<file path="src/rtl/cpu_defs_pkg.sv">
// Shared definitions for the control sequencer: opcode width, opcode values and FSM state encoding.
// State T6 only exists when MUL_DIV_EN is defined.
package cpu_defs_pkg;

  localparam int OP_W = 5;

  localparam logic [OP_W-1:0] OP_ADD  = 5'b00011;
  localparam logic [OP_W-1:0] OP_SUB  = 5'b00100;
  localparam logic [OP_W-1:0] OP_AND  = 5'b00101;
  localparam logic [OP_W-1:0] OP_OR   = 5'b00110;
  localparam logic [OP_W-1:0] OP_MUL  = 5'b01111;
  localparam logic [OP_W-1:0] OP_DIV  = 5'b10000;
  localparam logic [OP_W-1:0] OP_MFHI = 5'b10100;
  localparam logic [OP_W-1:0] OP_MFLO = 5'b10101;
  localparam logic [OP_W-1:0] OP_NOP  = 5'b11010;
  localparam logic [OP_W-1:0] OP_HALT = 5'b11011;

  typedef enum logic [3:0] {
    ST_RESET,
    ST_T0,
    ST_T1,
    ST_T1W,
    ST_T2,
    ST_T3,
    ST_T4,
    ST_T5,
`ifdef MUL_DIV_EN
    ST_T6,
`endif
    ST_HALT
  } state_t;

  function automatic logic [OP_W-1:0] opcode_of(input logic [31:0] ir);
    return ir[31:27];
  endfunction

endpackage

</file>
<file path="src/rtl/op_decode.sv">
// Classifies a 5-bit opcode into exactly one instruction class; purely combinational.
// Without MUL_DIV_EN, mul and div fall into the illegal class.
module op_decode
  import cpu_defs_pkg::*;
(
  input  logic [4:0] opcode,
  output logic       is_alu,
  output logic       is_muldiv,
  output logic       is_mfhi,
  output logic       is_mflo,
  output logic       is_nop,
  output logic       is_halt,
  output logic       is_illegal
);

  always_comb begin
    is_alu     = 1'b0;
    is_muldiv  = 1'b0;
    is_mfhi    = 1'b0;
    is_mflo    = 1'b0;
    is_nop     = 1'b0;
    is_halt    = 1'b0;
    is_illegal = 1'b0;
    case (opcode)
      OP_ADD, OP_SUB, OP_AND, OP_OR: is_alu = 1'b1;
`ifdef MUL_DIV_EN
      OP_MUL, OP_DIV:                is_muldiv = 1'b1;
`endif
      OP_MFHI:                       is_mfhi = 1'b1;
      OP_MFLO:                       is_mflo = 1'b1;
      OP_NOP:                        is_nop = 1'b1;
      OP_HALT:                       is_halt = 1'b1;
      default:                       is_illegal = 1'b1;
    endcase
  end

endmodule

</file>
<file path="src/rtl/control_sequencer.sv">
// Moore control sequencer for a simple CPU: fetch (T0-T2, waiting on mem_ready), execute (T3-T6), halt.
// Optional mul/div support (states T5/T6 driving LOin/HIin) is enabled by defining MUL_DIV_EN.
module control_sequencer (
  input  logic        clock,
  input  logic        clear,
  input  logic [31:0] IR,
  input  logic        mem_ready,
  input  logic        stop,
  output logic        PCout,
  output logic        Zhighout,
  output logic        Zlowout,
  output logic        MDRout,
  output logic        HIout,
  output logic        LOout,
  output logic        MARin,
  output logic        PCin,
  output logic        MDRin,
  output logic        IRin,
  output logic        Yin,
  output logic        Zin,
  output logic        HIin,
  output logic        LOin,
  output logic        IncPC,
  output logic        Read,
  output logic        Gra,
  output logic        Grb,
  output logic        Grc,
  output logic        Rin,
  output logic        Rout,
  output logic [4:0]  alu_op,
  output logic        run,
  output logic        illegal_op
);
  import cpu_defs_pkg::*;

  state_t          state;
  state_t          finish_state;
  logic [OP_W-1:0] opcode;
  logic            is_alu, is_muldiv, is_mfhi, is_mflo, is_nop, is_halt, is_illegal;
  logic            ir_unused;
  logic            nop_unused;

  assign opcode     = opcode_of(IR);
  assign ir_unused  = ^IR[26:0];
  assign nop_unused = is_nop;

  op_decode u_op_decode (
    .opcode     (opcode),
    .is_alu     (is_alu),
    .is_muldiv  (is_muldiv),
    .is_mfhi    (is_mfhi),
    .is_mflo    (is_mflo),
    .is_nop     (is_nop),
    .is_halt    (is_halt),
    .is_illegal (is_illegal)
  );

  // Every instruction's last state honours stop; all other states ignore it.
  assign finish_state = stop ? ST_HALT : ST_T0;

  always_ff @(posedge clock or negedge clear) begin
    if (!clear) begin
      state      <= ST_RESET;
      illegal_op <= 1'b0;
    end else begin
      case (state)
        ST_RESET: state <= ST_T0;
        ST_T0:    state <= ST_T1;
        ST_T1:    state <= mem_ready ? ST_T2 : ST_T1W;
        ST_T1W:   if (mem_ready) state <= ST_T2;
        ST_T2:    state <= ST_T3;
        ST_T3: begin
          if (is_illegal) illegal_op <= 1'b1;
          if (is_halt)                   state <= ST_HALT;
          else if (is_alu || is_muldiv)  state <= ST_T4;
          else                           state <= finish_state;
        end
        ST_T4:    state <= ST_T5;
`ifdef MUL_DIV_EN
        ST_T5:    state <= is_muldiv ? ST_T6 : finish_state;
        ST_T6:    state <= finish_state;
`else
        ST_T5:    state <= finish_state;
`endif
        ST_HALT:  state <= ST_HALT;
        default:  state <= ST_RESET;
      endcase
    end
  end

  // Strobes depend on the registered state; T3..T6 also look at the class of the IR loaded in T2.
  always_comb begin
    PCout    = 1'b0;
    Zhighout = 1'b0;
    Zlowout  = 1'b0;
    MDRout   = 1'b0;
    HIout    = 1'b0;
    LOout    = 1'b0;
    MARin    = 1'b0;
    PCin     = 1'b0;
    MDRin    = 1'b0;
    IRin     = 1'b0;
    Yin      = 1'b0;
    Zin      = 1'b0;
    IncPC    = 1'b0;
    Read     = 1'b0;
    Gra      = 1'b0;
    Grb      = 1'b0;
    Grc      = 1'b0;
    Rin      = 1'b0;
    Rout     = 1'b0;
    alu_op   = '0;
`ifdef MUL_DIV_EN
    HIin     = 1'b0;
    LOin     = 1'b0;
`endif
    run      = (state != ST_RESET) && (state != ST_HALT);
    case (state)
      ST_T0: begin
        PCout = 1'b1;
        MARin = 1'b1;
        IncPC = 1'b1;
        Zin   = 1'b1;
      end
      ST_T1: begin
        Zlowout = 1'b1;
        PCin    = 1'b1;
        Read    = 1'b1;
        MDRin   = 1'b1;
      end
      ST_T1W: begin
        Read  = 1'b1;
        MDRin = 1'b1;
      end
      ST_T2: begin
        MDRout = 1'b1;
        IRin   = 1'b1;
      end
      ST_T3: begin
        if (is_alu || is_muldiv) begin
          Grb  = 1'b1;
          Rout = 1'b1;
          Yin  = 1'b1;
        end else if (is_mfhi) begin
          Gra   = 1'b1;
          Rin   = 1'b1;
          HIout = 1'b1;
        end else if (is_mflo) begin
          Gra   = 1'b1;
          Rin   = 1'b1;
          LOout = 1'b1;
        end
      end
      ST_T4: begin
        Grc    = 1'b1;
        Rout   = 1'b1;
        Zin    = 1'b1;
        alu_op = opcode;
      end
      ST_T5: begin
        Zlowout = 1'b1;
`ifdef MUL_DIV_EN
        if (is_muldiv) begin
          LOin = 1'b1;
        end else begin
          Gra = 1'b1;
          Rin = 1'b1;
        end
`else
        Gra = 1'b1;
        Rin = 1'b1;
`endif
      end
`ifdef MUL_DIV_EN
      ST_T6: begin
        Zhighout = 1'b1;
        HIin     = 1'b1;
      end
`endif
      default: ;
    endcase
  end

`ifndef MUL_DIV_EN
  assign HIin = 1'b0;
  assign LOin = 1'b0;
`endif

endmodule

</file>
<file path="config.mk">
export PLATFORM = ihp-sg13g2
export DESIGN_NAME = control_sequencer
export DESIGN_NICKNAME = d
export VERILOG_FILES = /design/src/rtl/cpu_defs_pkg.sv /design/src/rtl/op_decode.sv /design/src/rtl/control_sequencer.sv
export SDC_FILE = /design/constraint.sdc
export NUM_CORES = 1
export LEC_CHECK = 0
export ABC_AREA = 1
export BUFFER_PORTS_ARGS = -buffer_cell sg13g2_buf_2
export CAP_MARGIN = 40
export CORE_AREA = 22 22 85 88
export CTS_BUF_LIST = sg13g2_buf_4
export DETAILED_ROUTE_END_ITERATION = 12
export DIE_AREA = 0 0 107 110
export GPL_TIMING_DRIVEN = 0
export HOLD_SLACK_MARGIN = 0.12
export PLACE_DENSITY = 0.58
export SLEW_MARGIN = 20
export SYNTH_ARGS = -nofsm -noshare
export SYNTH_HDL_FRONTEND = slang
export SYNTH_SLANG_ARGS = --single-unit
export TNS_END_PERCENT = 5
</file>
<file path="constraint.sdc">
create_clock -name clock -period 0.8 [get_ports clock]
set_input_delay 0.08 -clock clock [delete_from_list [all_inputs] [get_ports clock]]
set_output_delay 0.08 -clock clock [all_outputs]
set_load 0.02 [all_outputs]
</file>
==> qor.yml <==
status:
  status: "complete, but fails checks"
  violations: "negative setup slack"
final_layout:
  fin_cells: 132
  stdcell_area_um2: 1384
  diodes: 0
  postLayoutCoreUtil: 0.3426
  drive_gt1_frac: 0.4545
  fillers: 302
  fin_nets: 169
  syn_to_final_growth_pct: 59.62
setup_path:
  cp_slowest_cell: "dfrbpq_2"
  cp_top_family: "buffers and inverters"
  worstPathCellList: "inv_4, nor2_2, buf_1, nand3_1, buf_4, nand2_2, buf_2, buf_8"
  path_depth: 8
  ff2ff_path_depth: 8
  path_buf_inv: 5
  max_stage_delay_ns: 0.20
  startpoint_type: "register"
  required_ns: 0.72
  critical_path.max_fanout: 4
  path_class: "reg2out"
  crit_path_end_kind: "output port"
  crit-reg2reg-launch: "state[2]$_DFFE_PN0P_"
  timing.critical_path.from: "state[2]$_DFFE_PN0P_"
  arrival_ns: 0.95
placement:
  dp_cells: 117
  dpl_cell_area_um2: 1187
  portBuffers: 33
  dpl.hpwl_um: 2218
  gp_congestion: 0.5524
pwr:
  intPower_mw: 1.103
  p_leak_nw: 169.3
  pwr-share-clk: 0.108
  p_sw_frac: 0.4161
  p_sw_uw: 786.2
  power_frac_seq: 0.301
  comb_power_share: 0.591
  ir_worst_vdd_uv: 26490
  power.density_nw_per_um2: 1365
yosys:
  synth.avg_cell_area_um2: 10.58
  synthSimpleGateAreaFrac: 0.4854
  yosys.area.top_type: "dfrbpq_1"
  ys_types: 22
  synthCells: 82
  yosys_warnings: 1
  synth_compound_area_frac: 0.05230
  yosys.area_share.xor_xnor: 0
  yosys.cell_count.top_type: "nand2_1"
  ys.flop_type: "dfrbpq_1"
  synth.ff_latch_count: 5
  synth_top_area_frac: 0.2824
  yosys-top-cells-area: "dfrbpq_1 28%, nand2_1 11%, nor2_1 10%, buf_1 7.5%, inv_1 6.3%"
  netlist_area_um2: 867.3
  synth_seq_area_share: 0.2824
  synth_comb_area_leader: "simple AND/OR/NAND/NOR gates"
  ys_top_cells_by_count: "13 x nand2_1, 12 x nor2_1, 10 x inv_1"
  muxShareOfSynthArea: 0
die:
  dieHeight_um: 110
  core-area_um2: 4041
  num_tap_cells: 0
  die_area_um2: 11770
  io_pins: 64
  die_w_um: 107
  initial_core_util: 0.2146
  rows: 17
run:
  drv_cap: 0
timing:
  fin_crit_sh: 1.291
  drv_fanout: 0
  finalCriticalPeriod_ns: 1.032
  final-hold-violation-count: 0
  maxSlewViolCount: 0
  tightest_slew_ns: 0.1514
  finalSetupViolCount: 28
  fmax_ghz: 0.9686
  setup_ws_ns: -0.2324
  rsz0062_at_grt: "true"
  clock-skew-final_ns: 0.002031
  max_slew_margin: 0.9396
drt:
  vias_per_cell: 4.477
  avgRoutedWirePerCell_um: 20.02
  routed-wl-metal3_um: 1190
  ant_nets: 0
  drt_iter0_markers: 17
  wl_metal4_um: 13
  wl_metal2_um: 1438
  first_pass_iters: 4
  via_count: 591
  totalWireLength_um: 2642
  drc: 0
global_route:
  grt_overflow: 0
  grt_max_degree: 7
  gr-usage-all-layers: 0.03244
  grt_pass1_vias: 653
  antenna_found_initial: 0
  grt_pass1_wl_um: 4032
clock_tree:
  root_buffer: "buf_4"
  numCtsBuffers: 3
  clk_latency_ns: 0.16
  clkTransAtPathRegs_ns: 0.03
  cts_tree: "built"
  clock_path_buffers: 2
  cts_sinks: 5
  cts_htree_levels: 1
worst_hold_path:
  hold_path.class: "in2async"
-- registers in the layout, indices dropped and copies added, names as in the netlist --
| signal | count |
|---|---|
| illegal_op | 1 |
| state | 4 |
-- worst reg2reg max path: cells and delay by family (launching register included) --
kind | cells | stage delay [ns]
AOI/OAI and AO/OA | 1 | 0.08
buffers and inverters | 3 | 0.23
and+or+nand+nor | 4 | 0.27
DFF | 1 | 0.20
-- worst paths after layout --
kind	slack, ns	to
worst max-delay path	-0.23	Rin
max in group asynchronous	0.65	illegal_op$_DFFE_PN0P_
worst min register to register	0.28	illegal_op$_DFFE_PN0P_
worst min-delay path	0.13	state[1]$_DFFE_PN0P_
worst max register to register	-0.10	state[0]$_DFFE_PN0P_
min in group clock	0.19	state[0]$_DFFE_PN0P_
-- cell families (layout without fill, tap and decap cells) --
| family | count (synthesis) | count (layout) |
|---|---|---|
| flip-flops | 5 | 5 |
| other | 1 | 3 |
| AO/OA/AOI/OAI | 5 | 5 |
| AND/OR/NAND/NOR | 49 | 49 |
| buffers and inverters | 22 | 70 |
-- through the flow --
stage / total power, mW / TNS [ns] / hold slack, ns / setup WS (ns)
after global routing: 2.037 / -5.460 / 0.1369 / -0.2886
after detailed placement: 1.560 / -0.6192 / 0.2567 / -0.1053
after global placement: 1.551 / -0.5233 / 0.2555 / -0.08661
final: 1.890 / -3.702 / 0.1308 / -0.2324
after floorplan: 1.175 / -0.1746 / 0.1770 / -0.02913
after CTS: 1.845 / -3.243 / 0.1303 / -0.1925
-- layout by cell type (no fill, tap or decap) --
master and instances:
nor2b_2 1, nor2_2 8, nand2b_2 2, dfrbpq_2 3, nor4_1 1, buf_1 17
nand4_1 2, or2_1 1, buf_4 4, and2_2 2, dfrbpq_1 2, nor2_1 8
a21oi_1 4, buf_8 1, nor2b_1 1, inv_4 3, tielo 3, nor3_1 2
o21ai_1 1, buf_2 33, dlygate4sd3_1 1, nand3_1 5, nand2_2 3, nand2_1 11
inv_1 11, nand2b_1 2
-- power groups by stage --
stage	clock, mW	sequential (mW)	combinational (mW)
finish	0.204	0.570	1.12
global route	0.221	0.576	1.24
CTS	0.210	0.567	1.07
detailed placement	0	0.568	0.992
global placement	0	0.569	0.982
floorplan	0	0.561	0.613
-- routing by layer --
metal   global-route usage  part of all wire  vias to the layer above
Metal2             0.07966              0.54                      239
Metal1                   -                 -                      344
Metal5                   0                 0                        -
Metal3             0.05287              0.45                        8
Metal4                   0            0.0049                        0
-- final cells by class --
cell class | count | area [um^2] | share of cell area
Buffer | 9 | 67.13 | 0.04849
Clock buffer | 3 | 43.55 | 0.03145
Sequential cell | 5 | 250.4 | 0.1809
Tie cell | 3 | 21.77 | 0.01573
Multi-Input combinational cell | 54 | 499.0 | 0.3604
Inverter | 13 | 87.09 | 0.06291
Clock inverter | 1 | 5.443 | 0.003932
Timing Repair Buffer | 44 | 410.1 | 0.2962
-- repair_timing --
action	CTS	global route
hold buffers	1	0
setup endpoints to repair	26	28
pin swaps	2	8
setup buffers	5	5
hold endpoints to repair	1	0
gates resized for setup	5	8
Power figures use the tool's default switching activity.
